$ cat config.mk
export PLATFORM = asap7
export DESIGN_NAME = dmem_access_sequencer_flat
export DESIGN_NICKNAME = d
export VERILOG_FILES = /design/src/rtl/dmem_access_sequencer_pkg.sv /design/src/rtl/dmem_access_sequencer_if.sv /design/src/rtl/dmem_access_sequencer_rr_arbiter.sv /design/src/rtl/dmem_access_sequencer.sv /design/src/flat_wrapper.sv
export SDC_FILE = /design/constraint.sdc
export NUM_CORES = 1
export LEC_CHECK = 0
export ABC_AREA = 1
export BUFFER_PORTS_ARGS = -buffer_cell BUFx2_ASAP7_75t_R
export CAP_MARGIN = 20
export CORE_AREA = 1.2 1.2 12.9 13.1
export CORNER = TC
export CTS_CLUSTER_DIAMETER = 30
export DETAILED_ROUTE_END_ITERATION = 10
export DIE_AREA = 0 0 14.1 14.3
export GPL_TIMING_DRIVEN = 0
export MAX_ROUTING_LAYER = M5
export PLACE_DENSITY = 0.95
export SETUP_SLACK_MARGIN = 50.0
export SYNTH_ARGS = -nofsm -noshare
export SYNTH_HDL_FRONTEND = slang
export SYNTH_HIERARCHICAL = 1
export SYNTH_MINIMUM_KEEP_SIZE = 0
export SYNTH_SLANG_ARGS = --single-unit
$ cat constraint.sdc
# times in ps, capacitances in fF
create_clock -name clock -period 760 [get_ports clock]
set_input_delay 114 -clock clock [delete_from_list [all_inputs] [get_ports clock]]
set_output_delay 114 -clock clock [all_outputs]
set_load 10 [all_outputs]
$ cat src/rtl/dmem_access_sequencer_pkg.sv
// Shared types for the data-memory access sequencer: address/data words and FSM encoding.
package dmem_access_sequencer_pkg;

    localparam int WIDTH_SIZE_DMEM = 10;
    localparam int WIDTH_ADDR      = WIDTH_SIZE_DMEM;
    localparam int WIDTH_DATA      = 32;

    typedef logic [WIDTH_ADDR-1:0] address_t;
    typedef logic [WIDTH_DATA-1:0] dmem_t;

    typedef enum logic [1:0] {
        FSM_DSEQ_IDLE = 2'd0,
        FSM_DSEQ_RUN  = 2'd1,
        FSM_DSEQ_DONE = 2'd2
    } fsm_dmem_seq_t;

endpackage

$ cat src/rtl/dmem_access_sequencer_if.sv
// Bundle of requester descriptors, requester responses and the single memory port.
interface dmem_access_sequencer_if #(
    parameter int NUM_REQ = 2
);
    import dmem_access_sequencer_pkg::*;

    // Handshakes: I_Req[i] is a level request accepted by the one-cycle O_Grant[i]
    // pulse; the memory access transfers on any cycle where O_Mem_Req and I_Mem_Ready
    // are both high, and all O_Mem_* stay stable while I_Mem_Ready is low.
    logic [NUM_REQ-1:0]            I_Req;
    logic [NUM_REQ*WIDTH_ADDR-1:0] I_Base;
    logic [NUM_REQ*WIDTH_ADDR-1:0] I_Stride;
    logic [NUM_REQ*WIDTH_ADDR-1:0] I_Len;
    logic [NUM_REQ-1:0]            I_We;
    logic [NUM_REQ*WIDTH_DATA-1:0] I_WData;

    logic [NUM_REQ-1:0]            O_Grant;
    logic [NUM_REQ-1:0]            O_WAck;
    logic [NUM_REQ-1:0]            O_RValid;
    dmem_t                         O_RData;
    logic [NUM_REQ-1:0]            O_Done;

    logic                          O_Mem_Req;
    logic                          O_Mem_We;
    address_t                      O_Mem_Addr;
    dmem_t                         O_Mem_WData;
    logic                          I_Mem_Ready;
    dmem_t                         I_Mem_RData;

    fsm_dmem_seq_t                 O_Dbg_State;

    modport master (
        output I_Req, I_Base, I_Stride, I_Len, I_We, I_WData,
        output I_Mem_Ready, I_Mem_RData,
        input  O_Grant, O_WAck, O_RValid, O_RData, O_Done,
        input  O_Mem_Req, O_Mem_We, O_Mem_Addr, O_Mem_WData,
        input  O_Dbg_State
    );

    modport slave (
        input  I_Req, I_Base, I_Stride, I_Len, I_We, I_WData,
        input  I_Mem_Ready, I_Mem_RData,
        output O_Grant, O_WAck, O_RValid, O_RData, O_Done,
        output O_Mem_Req, O_Mem_We, O_Mem_Addr, O_Mem_WData,
        output O_Dbg_State
    );

endinterface

$ cat src/rtl/dmem_access_sequencer_rr_arbiter.sv
// Combinational round-robin select: first set request at or after ptr, wrapping.
module dmem_access_sequencer_rr_arbiter #(
    parameter  int NUM_REQ = 2,
    localparam int PTR_W   = $clog2(NUM_REQ)
) (
    input  logic [NUM_REQ-1:0] req,
    input  logic [PTR_W-1:0]   ptr,
    output logic [NUM_REQ-1:0] grant,
    output logic [PTR_W-1:0]   grant_idx,
    output logic               grant_vld
);

    logic [PTR_W:0] cand;

    always_comb begin
        grant     = '0;
        grant_idx = '0;
        grant_vld = 1'b0;
        cand      = '0;
        for (int i = 0; i < NUM_REQ; i++) begin
            // One extra bit so ptr+i can be folded back below NUM_REQ.
            cand = {1'b0, ptr} + (PTR_W+1)'(i);
            if (cand >= (PTR_W+1)'(NUM_REQ)) begin
                cand = cand - (PTR_W+1)'(NUM_REQ);
            end
            if (!grant_vld && req[cand[PTR_W-1:0]]) begin
                grant_vld = 1'b1;
                grant_idx = cand[PTR_W-1:0];
            end
        end
        if (grant_vld) begin
            grant[grant_idx] = 1'b1;
        end
    end

endmodule

$ cat src/rtl/dmem_access_sequencer.sv
// Shares one data-memory port between NUM_REQ strided-burst requesters, one burst at a time.
module dmem_access_sequencer
    import dmem_access_sequencer_pkg::*;
#(
    parameter int NUM_REQ = 2
) (
    input logic                   clock,
    input logic                   reset,
    dmem_access_sequencer_if.slave bus
);

    localparam int PTR_W = $clog2(NUM_REQ);

    fsm_dmem_seq_t      state_q, state_d;
    logic [PTR_W-1:0]   rr_ptr_q, rr_ptr_d;
    logic [PTR_W-1:0]   win_q, win_d;
    logic [PTR_W-1:0]   rd_win_q, rd_win_d;
    address_t           cur_q, cur_d;
    address_t           stride_q, stride_d;
    address_t           len_q, len_d;
    address_t           cnt_q, cnt_d;
    logic               we_q, we_d;
    logic               rd_pend_q, rd_pend_d;

    logic [NUM_REQ-1:0] arb_grant;
    logic [PTR_W-1:0]   arb_idx;
    logic               arb_vld;

    address_t           base_sel;
    address_t           stride_sel;
    address_t           len_sel;
    logic               we_sel;
    dmem_t              wdata_sel;

    logic               mem_active;
    logic               mem_accept;
    logic               last_beat;
    logic [NUM_REQ-1:0] win_onehot;
    logic [NUM_REQ-1:0] rd_onehot;

    dmem_access_sequencer_rr_arbiter #(
        .NUM_REQ (NUM_REQ)
    ) u_rr_arbiter (
        .req       (bus.I_Req),
        .ptr       (rr_ptr_q),
        .grant     (arb_grant),
        .grant_idx (arb_idx),
        .grant_vld (arb_vld)
    );

    always_comb begin
        base_sel   = bus.I_Base[arb_idx*WIDTH_ADDR +: WIDTH_ADDR];
        stride_sel = bus.I_Stride[arb_idx*WIDTH_ADDR +: WIDTH_ADDR];
        len_sel    = bus.I_Len[arb_idx*WIDTH_ADDR +: WIDTH_ADDR];
        we_sel     = bus.I_We[arb_idx];
        // Store data follows the requester live so it can advance on each O_WAck.
        wdata_sel  = bus.I_WData[win_q*WIDTH_DATA +: WIDTH_DATA];
    end

    always_comb begin
        mem_active = (state_q == FSM_DSEQ_RUN);
        mem_accept = mem_active && bus.I_Mem_Ready;
        last_beat  = (cnt_q == len_q - address_t'(1));
        win_onehot = NUM_REQ'(1) << win_q;
        rd_onehot  = NUM_REQ'(1) << rd_win_q;
    end

    always_comb begin
        state_d   = state_q;
        rr_ptr_d  = rr_ptr_q;
        win_d     = win_q;
        cur_d     = cur_q;
        stride_d  = stride_q;
        len_d     = len_q;
        cnt_d     = cnt_q;
        we_d      = we_q;
        rd_pend_d = mem_accept && !we_q;
        rd_win_d  = win_q;

        case (state_q)
            FSM_DSEQ_IDLE: begin
                if (arb_vld) begin
                    win_d    = arb_idx;
                    cur_d    = base_sel;
                    stride_d = stride_sel;
                    len_d    = len_sel;
                    we_d     = we_sel;
                    cnt_d    = '0;
                    state_d  = (len_sel == '0) ? FSM_DSEQ_DONE : FSM_DSEQ_RUN;
                end
            end
            FSM_DSEQ_RUN: begin
                if (bus.I_Mem_Ready) begin
                    cur_d = cur_q + stride_q;
                    cnt_d = cnt_q + address_t'(1);
                    if (last_beat) begin
                        state_d = FSM_DSEQ_DONE;
                    end
                end
            end
            FSM_DSEQ_DONE: begin
                rr_ptr_d = (win_q == PTR_W'(NUM_REQ - 1)) ? '0 : win_q + PTR_W'(1);
                state_d  = FSM_DSEQ_IDLE;
            end
            default: begin
                state_d = FSM_DSEQ_IDLE;
            end
        endcase
    end

    always_ff @(posedge clock or negedge reset) begin
        if (!reset) begin
            state_q   <= FSM_DSEQ_IDLE;
            rr_ptr_q  <= '0;
            win_q     <= '0;
            rd_win_q  <= '0;
            cur_q     <= '0;
            stride_q  <= '0;
            len_q     <= '0;
            cnt_q     <= '0;
            we_q      <= 1'b0;
            rd_pend_q <= 1'b0;
        end else begin
            state_q   <= state_d;
            rr_ptr_q  <= rr_ptr_d;
            win_q     <= win_d;
            rd_win_q  <= rd_win_d;
            cur_q     <= cur_d;
            stride_q  <= stride_d;
            len_q     <= len_d;
            cnt_q     <= cnt_d;
            we_q      <= we_d;
            rd_pend_q <= rd_pend_d;
        end
    end

    always_comb begin
        // Grant is combinational from IDLE; masking with reset keeps it quiet while held in reset.
        bus.O_Grant     = (state_q == FSM_DSEQ_IDLE && reset) ? arb_grant : '0;
        bus.O_Done      = (state_q == FSM_DSEQ_DONE) ? win_onehot : '0;
        bus.O_WAck      = (mem_accept && we_q) ? win_onehot : '0;
        bus.O_RValid    = rd_pend_q ? rd_onehot : '0;
        bus.O_RData     = rd_pend_q ? bus.I_Mem_RData : '0;
        bus.O_Mem_Req   = mem_active;
        bus.O_Mem_We    = mem_active && we_q;
        bus.O_Mem_Addr  = mem_active ? cur_q : '0;
        bus.O_Mem_WData = mem_active ? wdata_sel : '0;
        bus.O_Dbg_State = state_q;
    end

endmodule

$ cat src/flat_wrapper.sv
// flat-port wrapper written by rule: the top's interface ports become plain ports
module dmem_access_sequencer_flat import dmem_access_sequencer_pkg::*;
#(
    parameter int NUM_REQ = 2
)
  (clock, reset, bus_I_Req, bus_I_Base, bus_I_Stride, bus_I_Len, bus_I_We, bus_I_WData, bus_I_Mem_Ready, bus_I_Mem_RData, bus_O_Grant, bus_O_WAck, bus_O_RValid, bus_O_RData, bus_O_Done, bus_O_Mem_Req, bus_O_Mem_We, bus_O_Mem_Addr, bus_O_Mem_WData, bus_O_Dbg_State);
  dmem_access_sequencer_if #(.NUM_REQ(NUM_REQ)) bus_i ();
  input logic clock;
  input logic reset;
  input wire logic [$bits(bus_i.I_Req)-1:0] bus_I_Req;
  input wire logic [$bits(bus_i.I_Base)-1:0] bus_I_Base;
  input wire logic [$bits(bus_i.I_Stride)-1:0] bus_I_Stride;
  input wire logic [$bits(bus_i.I_Len)-1:0] bus_I_Len;
  input wire logic [$bits(bus_i.I_We)-1:0] bus_I_We;
  input wire logic [$bits(bus_i.I_WData)-1:0] bus_I_WData;
  input wire logic [$bits(bus_i.I_Mem_Ready)-1:0] bus_I_Mem_Ready;
  input wire logic [$bits(bus_i.I_Mem_RData)-1:0] bus_I_Mem_RData;
  output wire logic [$bits(bus_i.O_Grant)-1:0] bus_O_Grant;
  output wire logic [$bits(bus_i.O_WAck)-1:0] bus_O_WAck;
  output wire logic [$bits(bus_i.O_RValid)-1:0] bus_O_RValid;
  output wire logic [$bits(bus_i.O_RData)-1:0] bus_O_RData;
  output wire logic [$bits(bus_i.O_Done)-1:0] bus_O_Done;
  output wire logic [$bits(bus_i.O_Mem_Req)-1:0] bus_O_Mem_Req;
  output wire logic [$bits(bus_i.O_Mem_We)-1:0] bus_O_Mem_We;
  output wire logic [$bits(bus_i.O_Mem_Addr)-1:0] bus_O_Mem_Addr;
  output wire logic [$bits(bus_i.O_Mem_WData)-1:0] bus_O_Mem_WData;
  output wire logic [$bits(bus_i.O_Dbg_State)-1:0] bus_O_Dbg_State;
  assign bus_i.I_Req = bus_I_Req;
  assign bus_i.I_Base = bus_I_Base;
  assign bus_i.I_Stride = bus_I_Stride;
  assign bus_i.I_Len = bus_I_Len;
  assign bus_i.I_We = bus_I_We;
  assign bus_i.I_WData = bus_I_WData;
  assign bus_i.I_Mem_Ready = bus_I_Mem_Ready;
  assign bus_i.I_Mem_RData = bus_I_Mem_RData;
  assign bus_O_Grant = bus_i.O_Grant;
  assign bus_O_WAck = bus_i.O_WAck;
  assign bus_O_RValid = bus_i.O_RValid;
  assign bus_O_RData = bus_i.O_RData;
  assign bus_O_Done = bus_i.O_Done;
  assign bus_O_Mem_Req = bus_i.O_Mem_Req;
  assign bus_O_Mem_We = bus_i.O_Mem_We;
  assign bus_O_Mem_Addr = bus_i.O_Mem_Addr;
  assign bus_O_Mem_WData = bus_i.O_Mem_WData;
  assign bus_O_Dbg_State = bus_i.O_Dbg_State;
  dmem_access_sequencer #(.NUM_REQ(NUM_REQ)) u_core (.clock(clock), .reset(reset), .bus(bus_i));
endmodule
# After elaboration in Yosys (flattened, before gate mapping)
# Index checks and enable logic that the tools add are counted.
op_classes:
  n_mul: 1
  add_sub_neg: 7
  n_reduce_logical: 15
  n_eq_ne: 6
  n_mux: 34
  magnitude_cmp: 6
  shifts: 6
ops:
  columns: ["operator", "count"]
  rows:
  - ["2-to-1 mux 32 bit", 2]
  - ["variable part select 64 x 7 -> 32 bit", 1]
  - ["variable part select 20 x 6 -> 10 bit", 3]
  - ["2-to-1 mux 10 bit", 5]
  - ["one-hot mux 10 bit (2 select lines)", 2]
  - ["2-to-1 mux 2 bit", 9]
  - ["2-to-1 mux 1 bit", 14]
  - ["adder 10 x 1 -> 10 bit, second input constant", 1]
  - ["adder 10 bit", 1]
  - ["equality test 10 bit", 1]
  - ["logical NOT 10 bit", 1]
  - ["subtractor 10 x 1 -> 10 bit, second input constant", 1]
  - ["logical AND 1 bit", 7]
  - ["< comparator 1 x 2 -> 1 bit, second input constant", 3]
  - ["AND reduction 3 bit", 2]
  - ["multiplier 1 x 3 -> 4 bit, second input constant", 1]
  - ["!= test 2 bit, second input constant", 2]
  - ["one-hot mux 2 bit (2 select lines)", 1]
  - ["<< shifter 1 x 1 -> 2 bit, first input constant", 2]
  - ["adder 1 x 1 -> 2 bit, second input constant", 1]
  - ["equality test 2 x 1 -> 1 bit, second input constant", 1]
  - ["equality test 2 bit, second input constant", 1]
  - [">= comparator 1 x 2 -> 1 bit, second input constant", 1]
  - [">= comparator 2 bit, second input constant", 1]
  - ["9 further kinds", 11]
word_totals:
  word_cells: 85
  ff_bits: 47

# Longest topological paths before layout
depth:
  depth_word: 14
  ltp_mapped: 12

# By module
# Netlist, hierarchy kept.
modules_own_cells:
  columns: ["mod", "instances", "cells_each", "seq_area_each_um2", "area_per_inst_um2"]
  rows:
  - ["dmem_access_sequencer", 1, 638, 17.817, 71.675]
  - ["dmem_access_sequencer_rr_arbiter", 1, 7, 0.000, 0.642]

# Worst setup path after synthesis
# No wires, ideal clock.
synth_path:
  kind: "input to register"
  from: "input port bus_I_Req[1]"
  to: "register u_core.state_q[1] (netlist: u_core/bus.O_Dbg_State[1])"
  arrival_ps: 321.5
  path_stages: 10
  t_required_ps: 731.5
  path_buffers: 2
  path_slack_ps: 410.0
  cell_sequence: "INVx3 > AOI21x1 > BUFx2 > INVx1 > BUFx2 > AOI21x1 > AND4x1 > AND3x1 > AOI21x1 > AOI21x1"
synth_via:
  elab_chain_len: 12
  elab_cells_between_ends: 18
synth_lines:
  columns: ["item", "line", "rtl"]
  rows:
  - ["from (decl)", "flat_wrapper.sv:10", "input wire logic [$bits(bus_i.I_Req)-1:0] bus_I_Req;"]
  - ["2-to-1 mux 1 bit (not written as such) (2 in series)", "dmem_access_sequencer_rr_arbiter.sv:26", "if (!grant_vld && req[cand[PTR_W-1:0]]) begin"]
  - ["2-to-1 mux 1 bit", "dmem_access_sequencer_rr_arbiter.sv:26", null]
  - ["logical NOT 1 bit", "dmem_access_sequencer_rr_arbiter.sv:26", null]
  - ["logical AND 1 bit", "dmem_access_sequencer_rr_arbiter.sv:26", null]
  - ["2-to-1 mux 1 bit *", "dmem_access_sequencer_rr_arbiter.sv:26", null]
  - ["net u_core.arb_idx", "dmem_access_sequencer.sv:26", "logic [PTR_W-1:0] arb_idx;"]
  - ["multiplier 1 x 3 -> 4 bit *", "dmem_access_sequencer.sv:54", "len_sel = bus.I_Len[arb_idx*WIDTH_ADDR +: WIDTH_ADDR];"]
  - ["variable part select 20 x 6 -> 10 bit *", "dmem_access_sequencer.sv:54", null]
  - ["logical NOT 10 bit *", "dmem_access_sequencer.sv:89", "state_d = (len_sel == '0) ? FSM_DSEQ_DONE : FSM_DSEQ_RUN;"]
  - ["2-to-1 mux 2 bit *", "dmem_access_sequencer.sv:89", null]
  - ["2-to-1 mux 2 bit *", "dmem_access_sequencer.sv:82", "if (arb_vld) begin"]
  - ["one-hot mux 2 bit (2 select lines) *", "dmem_access_sequencer.sv:80", "case (state_q)"]
  - ["to (signal assigned)", "dmem_access_sequencer.sv:124", "state_q <= state_d;"]
  - ["to (decl)", "dmem_access_sequencer.sv:14", "fsm_dmem_seq_t state_q, state_d;"]
# The timed path passes the listed nets; every way through them passes the cells marked *. The select of a mux whose other input is x is not followed.
# A chain may end at the register's enable or synchronous reset.

# Worst setup path in the final report
layout_path:
  from: "register u_core.state_q[0] (netlist: u_core/bus.O_Dbg_State[0])"
  to: "output port bus_O_Mem_WData[27]"
layout_via:
  elab_chain_len: 2
layout_lines:
  columns: ["item", "line", "rtl"]
  rows:
  - ["equality test 2 x 1 -> 1 bit", "dmem_access_sequencer.sv:61", "mem_active = (state_q == FSM_DSEQ_RUN);"]
  - ["2-to-1 mux 32 bit", "dmem_access_sequencer.sv:147", "bus.O_Mem_WData = mem_active ? wdata_sel : '0;"]
  - ["to (decl)", "flat_wrapper.sv:26", "output wire logic [$bits(bus_i.O_Mem_WData)-1:0] bus_O_Mem_WData;"]
# No other way between the ends.

==> summary.txt <==
number of nets in the finished design: 1110
Clock H-tree levels: 2
M4 wire len: 297 µm
detailed-route DRC error count: 0
category of the critical setup timing path: flop to output port
max capacitance violation total: 0
time the final worst path needs with I/O delays and setup: 433 ps
data required time at the worst endpoint: 646 ps
CTS tree: done
count of distinct cell types in the synthesized netlist: 32
total M3 wirelength after detailed routing: 973 µm
count of pins on the block boundary: 249
CTS hold repair buffers: 0
leakage power figure: 73.4 nW
setup-violating endpoint count in the final report: 0
actual slew at the worst max-slew pin: 227 ps
Worst EP arrival: 319 ps
fraction of final layout cells with drive strength greater than 1: 48.2%
Port Buffers: 248
Fin. Hold Viols: 0
effective utilization at floorplan: 53.7%
aggregate global-route resource usage: 15.5%
buffer levels on the longest clock path: 2
power density over the cells: 10100 nW/µm²
status: finished clean
TritonCTS Buffers: 5
fmax: 2.31 GHz
total number of clock tree sinks: 47
synthesized area divided by synthesized cell count: 0.112 µm²
path class of the lowest-slack min-delay path: flop to flop
peak supply drop: 3.03 mV
CTS resizes: 0
vertical die dimension: 14.3 µm
post-route M2 wirelength: 688 µm
crit path max fanout: 10
count of synthesis-stage warnings from yosys: 34
final setup slack of the worst path: 327 ps
share of the yosys chip area belonging to registers: 24.6%
Antenna diodes: 0
total number of vias: 6606
worst hold slack after final layout: 63.5 ps
post-detailed-placement cell area: 94.9 µm²
Final Instance Area: 95.9 µm²
std cell rows: 43
number of buffers added for setup after CTS: 0
worst setup timing slack at the placement stage: 336 ps
core area: 135 µm²
post-detailed-route wirelength per cell: 1.97 µm
count of placed standard cells including taps: 1025
via count of the first global-routing pass: 6081
endpoint class of the critical path: output port
synthesis-to-finish area growth: 32.6%
estimated wirelength of the detail-placed design: 1740 µm
Syn Inst Count: 645
total count of max-transition violations in the final report: 0
wirelength, routed: 2040 µm
Die W: 14.1 µm
maximum number of pins on one net before global-route repair: 50
setup TNS: 0 ps
Initial DRT Pass Iterations: 4
number of DRC violations after detailed-routing iteration 0: 117
Syn Std Cell Area: 72.3 µm²
uppermost routed layer: M5
global route overflow: 0
Vias per Instance: 6.39
Slew Limit Headroom: 28.9%
RSZ-0062 raised after global routing: no
cell at the root of the clock tree: BUFx4_ASAP7_75t_R
wire length of the first global-routing pass: 3080 µm
startpoint type of the worst setup path: flop
share of the clock period used by the worst path: 57.0%
count of nets left with antenna violations after detail routing: 0
full die area: 202 µm²
gpl congestion: 0.669
Final Instance Count excl. Fillers: 1033
Worst-Skew Late Latency: 61 ps
skew final: 4.89 ps
Clock Pin Slew Worst Setup and Hold Paths: 29 ps
flip-flop and latch count after synthesis: 47
-- through the flow --
step	total power [W]	util [%]
2_1_floorplan	0.000801	-
3_3_place_gp	0.000910	70.4
3_5_place_dp	0.000919	70.4
4_1_cts	0.000966	71.1
6_report	0.000966	71.1
5_1_grt	0.000997	71.1
-- cells by family (layout without fill, tap and decap cells) --
kind of cell             after synthesis  after routing  synth area share (%)
AO/OA/AOI/OAI                        200            200                  28.9
XOR/XNOR                              23             23                  5.10
adder cells (fa/ha/maj)                2              2                 0.464
buffers and inverters                145            401                  10.9
flip-flops                            47             47                  24.6
other                                  1             47                0.0605
AND/OR/NAND/NOR                      227            227                  30.0
-- critical path, cell delays in order, from the launching register on --
cell	delay (ps)
DFFASRHQNx1_ASAP7_75t_R	90
NOR2x2_ASAP7_75t_R	37
BUFx2_ASAP7_75t_R	42
OA21x2_ASAP7_75t_R	28
OA21x2_ASAP7_75t_R	21
BUFx2_ASAP7_75t_R	37
-- final timing paths --
check,start,end,slack (ps),depth (start not counted)
min in group asynchronous,reset,u_core/rd_win_q,88,1
min reg2reg,u_core/cur_q[7],u_core/cur_q[7],64,1
max,u_core/bus.O_Dbg_State[0],bus_O_Mem_WData[27],327,5
max reg2reg,u_core/rr_ptr_q,u_core/cur_q[0],409,10
max in group asynchronous,reset,u_core/len_q[8],621,1
min,u_core/cur_q[7],u_core/cur_q[7],64,1
-- Yosys cell counts, drive strengths merged --
master,instances,share of area [%]
OA211,2,0.32
AO21,47,5.7
XOR2,20,4.4
NOR3,9,2.0
AO221,1,0.20
MAJ,1,0.18
NOR2,104,13
OR2,6,0.73
AND2,30,3.6
AND4,4,0.56
AND3,24,2.9
AOI22,4,0.81
TIEHI,1,0.060
INV,104,6.4
NAND3,10,2.2
DFFASRHQN,47,25
OAI21,26,4.2
NAND2,37,4.7
AOI21,35,5.6
BUF,41,4.5
OR3,3,0.36
XNOR2,3,0.67
FA,1,0.28
OA21,85,12
-- layer usage --
layer | global-route usage [%] | vias to the layer above
M1 | - | 2604
M2 | 25.9 | 3378
M3 | 24.7 | 530
M4 | 3.90 | 94
M5 | 3.16 | 0
M6 | - | 0
M7 | - | -
-- cells in the final DEF, fill, tap and decap left out, types with 5 or more instances in the layout --
cell type	n
AND3x1_ASAP7_75t_R	23
NOR2x1_ASAP7_75t_R	101
DFFASRHQNx1_ASAP7_75t_R	47
TIEHIx1_ASAP7_75t_R	47
AO21x1_ASAP7_75t_R	46
BUFx2_ASAP7_75t_R	284
AND2x2_ASAP7_75t_R	30
OAI21x1_ASAP7_75t_R	26
NOR3x1_ASAP7_75t_R	9
OA21x2_ASAP7_75t_R	85
XOR2x2_ASAP7_75t_R	20
BUFx4_ASAP7_75t_R	5
INVx1_ASAP7_75t_R	100
OR2x2_ASAP7_75t_R	6
AOI21x1_ASAP7_75t_R	35
NAND2x1_ASAP7_75t_R	34
NAND3x1_ASAP7_75t_R	10
-- power breakdown --
group / internal [W] / total [W] / switching, W
Sequential: 0.000112 / 0.000148 / 0.0000360
Clock: 0.0000194 / 0.0000463 / 0.0000269
Combinational: 0.000294 / 0.000772 / 0.000478
Total: 0.000425 / 0.000966 / 0.000541
-- final cells by class --
cell class / instances / area, µm²
Inverter: 104 / 4.65
Buffer: 41 / 3.24
Clock inverter: 2 / 0.233
Multi-Input combinational cell: 452 / 46.6
Tie cell: 47 / 2.06
Fill cell: 677 / 38.9
Sequential cell: 47 / 17.8
Timing Repair Buffer: 248 / 18.1
Tap cell: 86 / 2.51
Clock buffer: 6 / 0.714
-- state kept, by name (all words and copies together), names as in the netlist --
| signal | count |
|---|---|
| u_core/we_q | 1 |
| u_core/stride_q | 10 |
| u_core/len_q | 10 |
| u_core/cur_q | 10 |
| u_core/rr_ptr_q | 1 |
| u_core/rd_win_d | 1 |
| u_core/rd_win_q | 1 |
| u_core/cnt_q | 10 |
| u_core/rd_pend_q | 1 |
| u_core/bus.O_Dbg_State | 2 |
No activity file was read; power rests on OpenSTA's default activity.
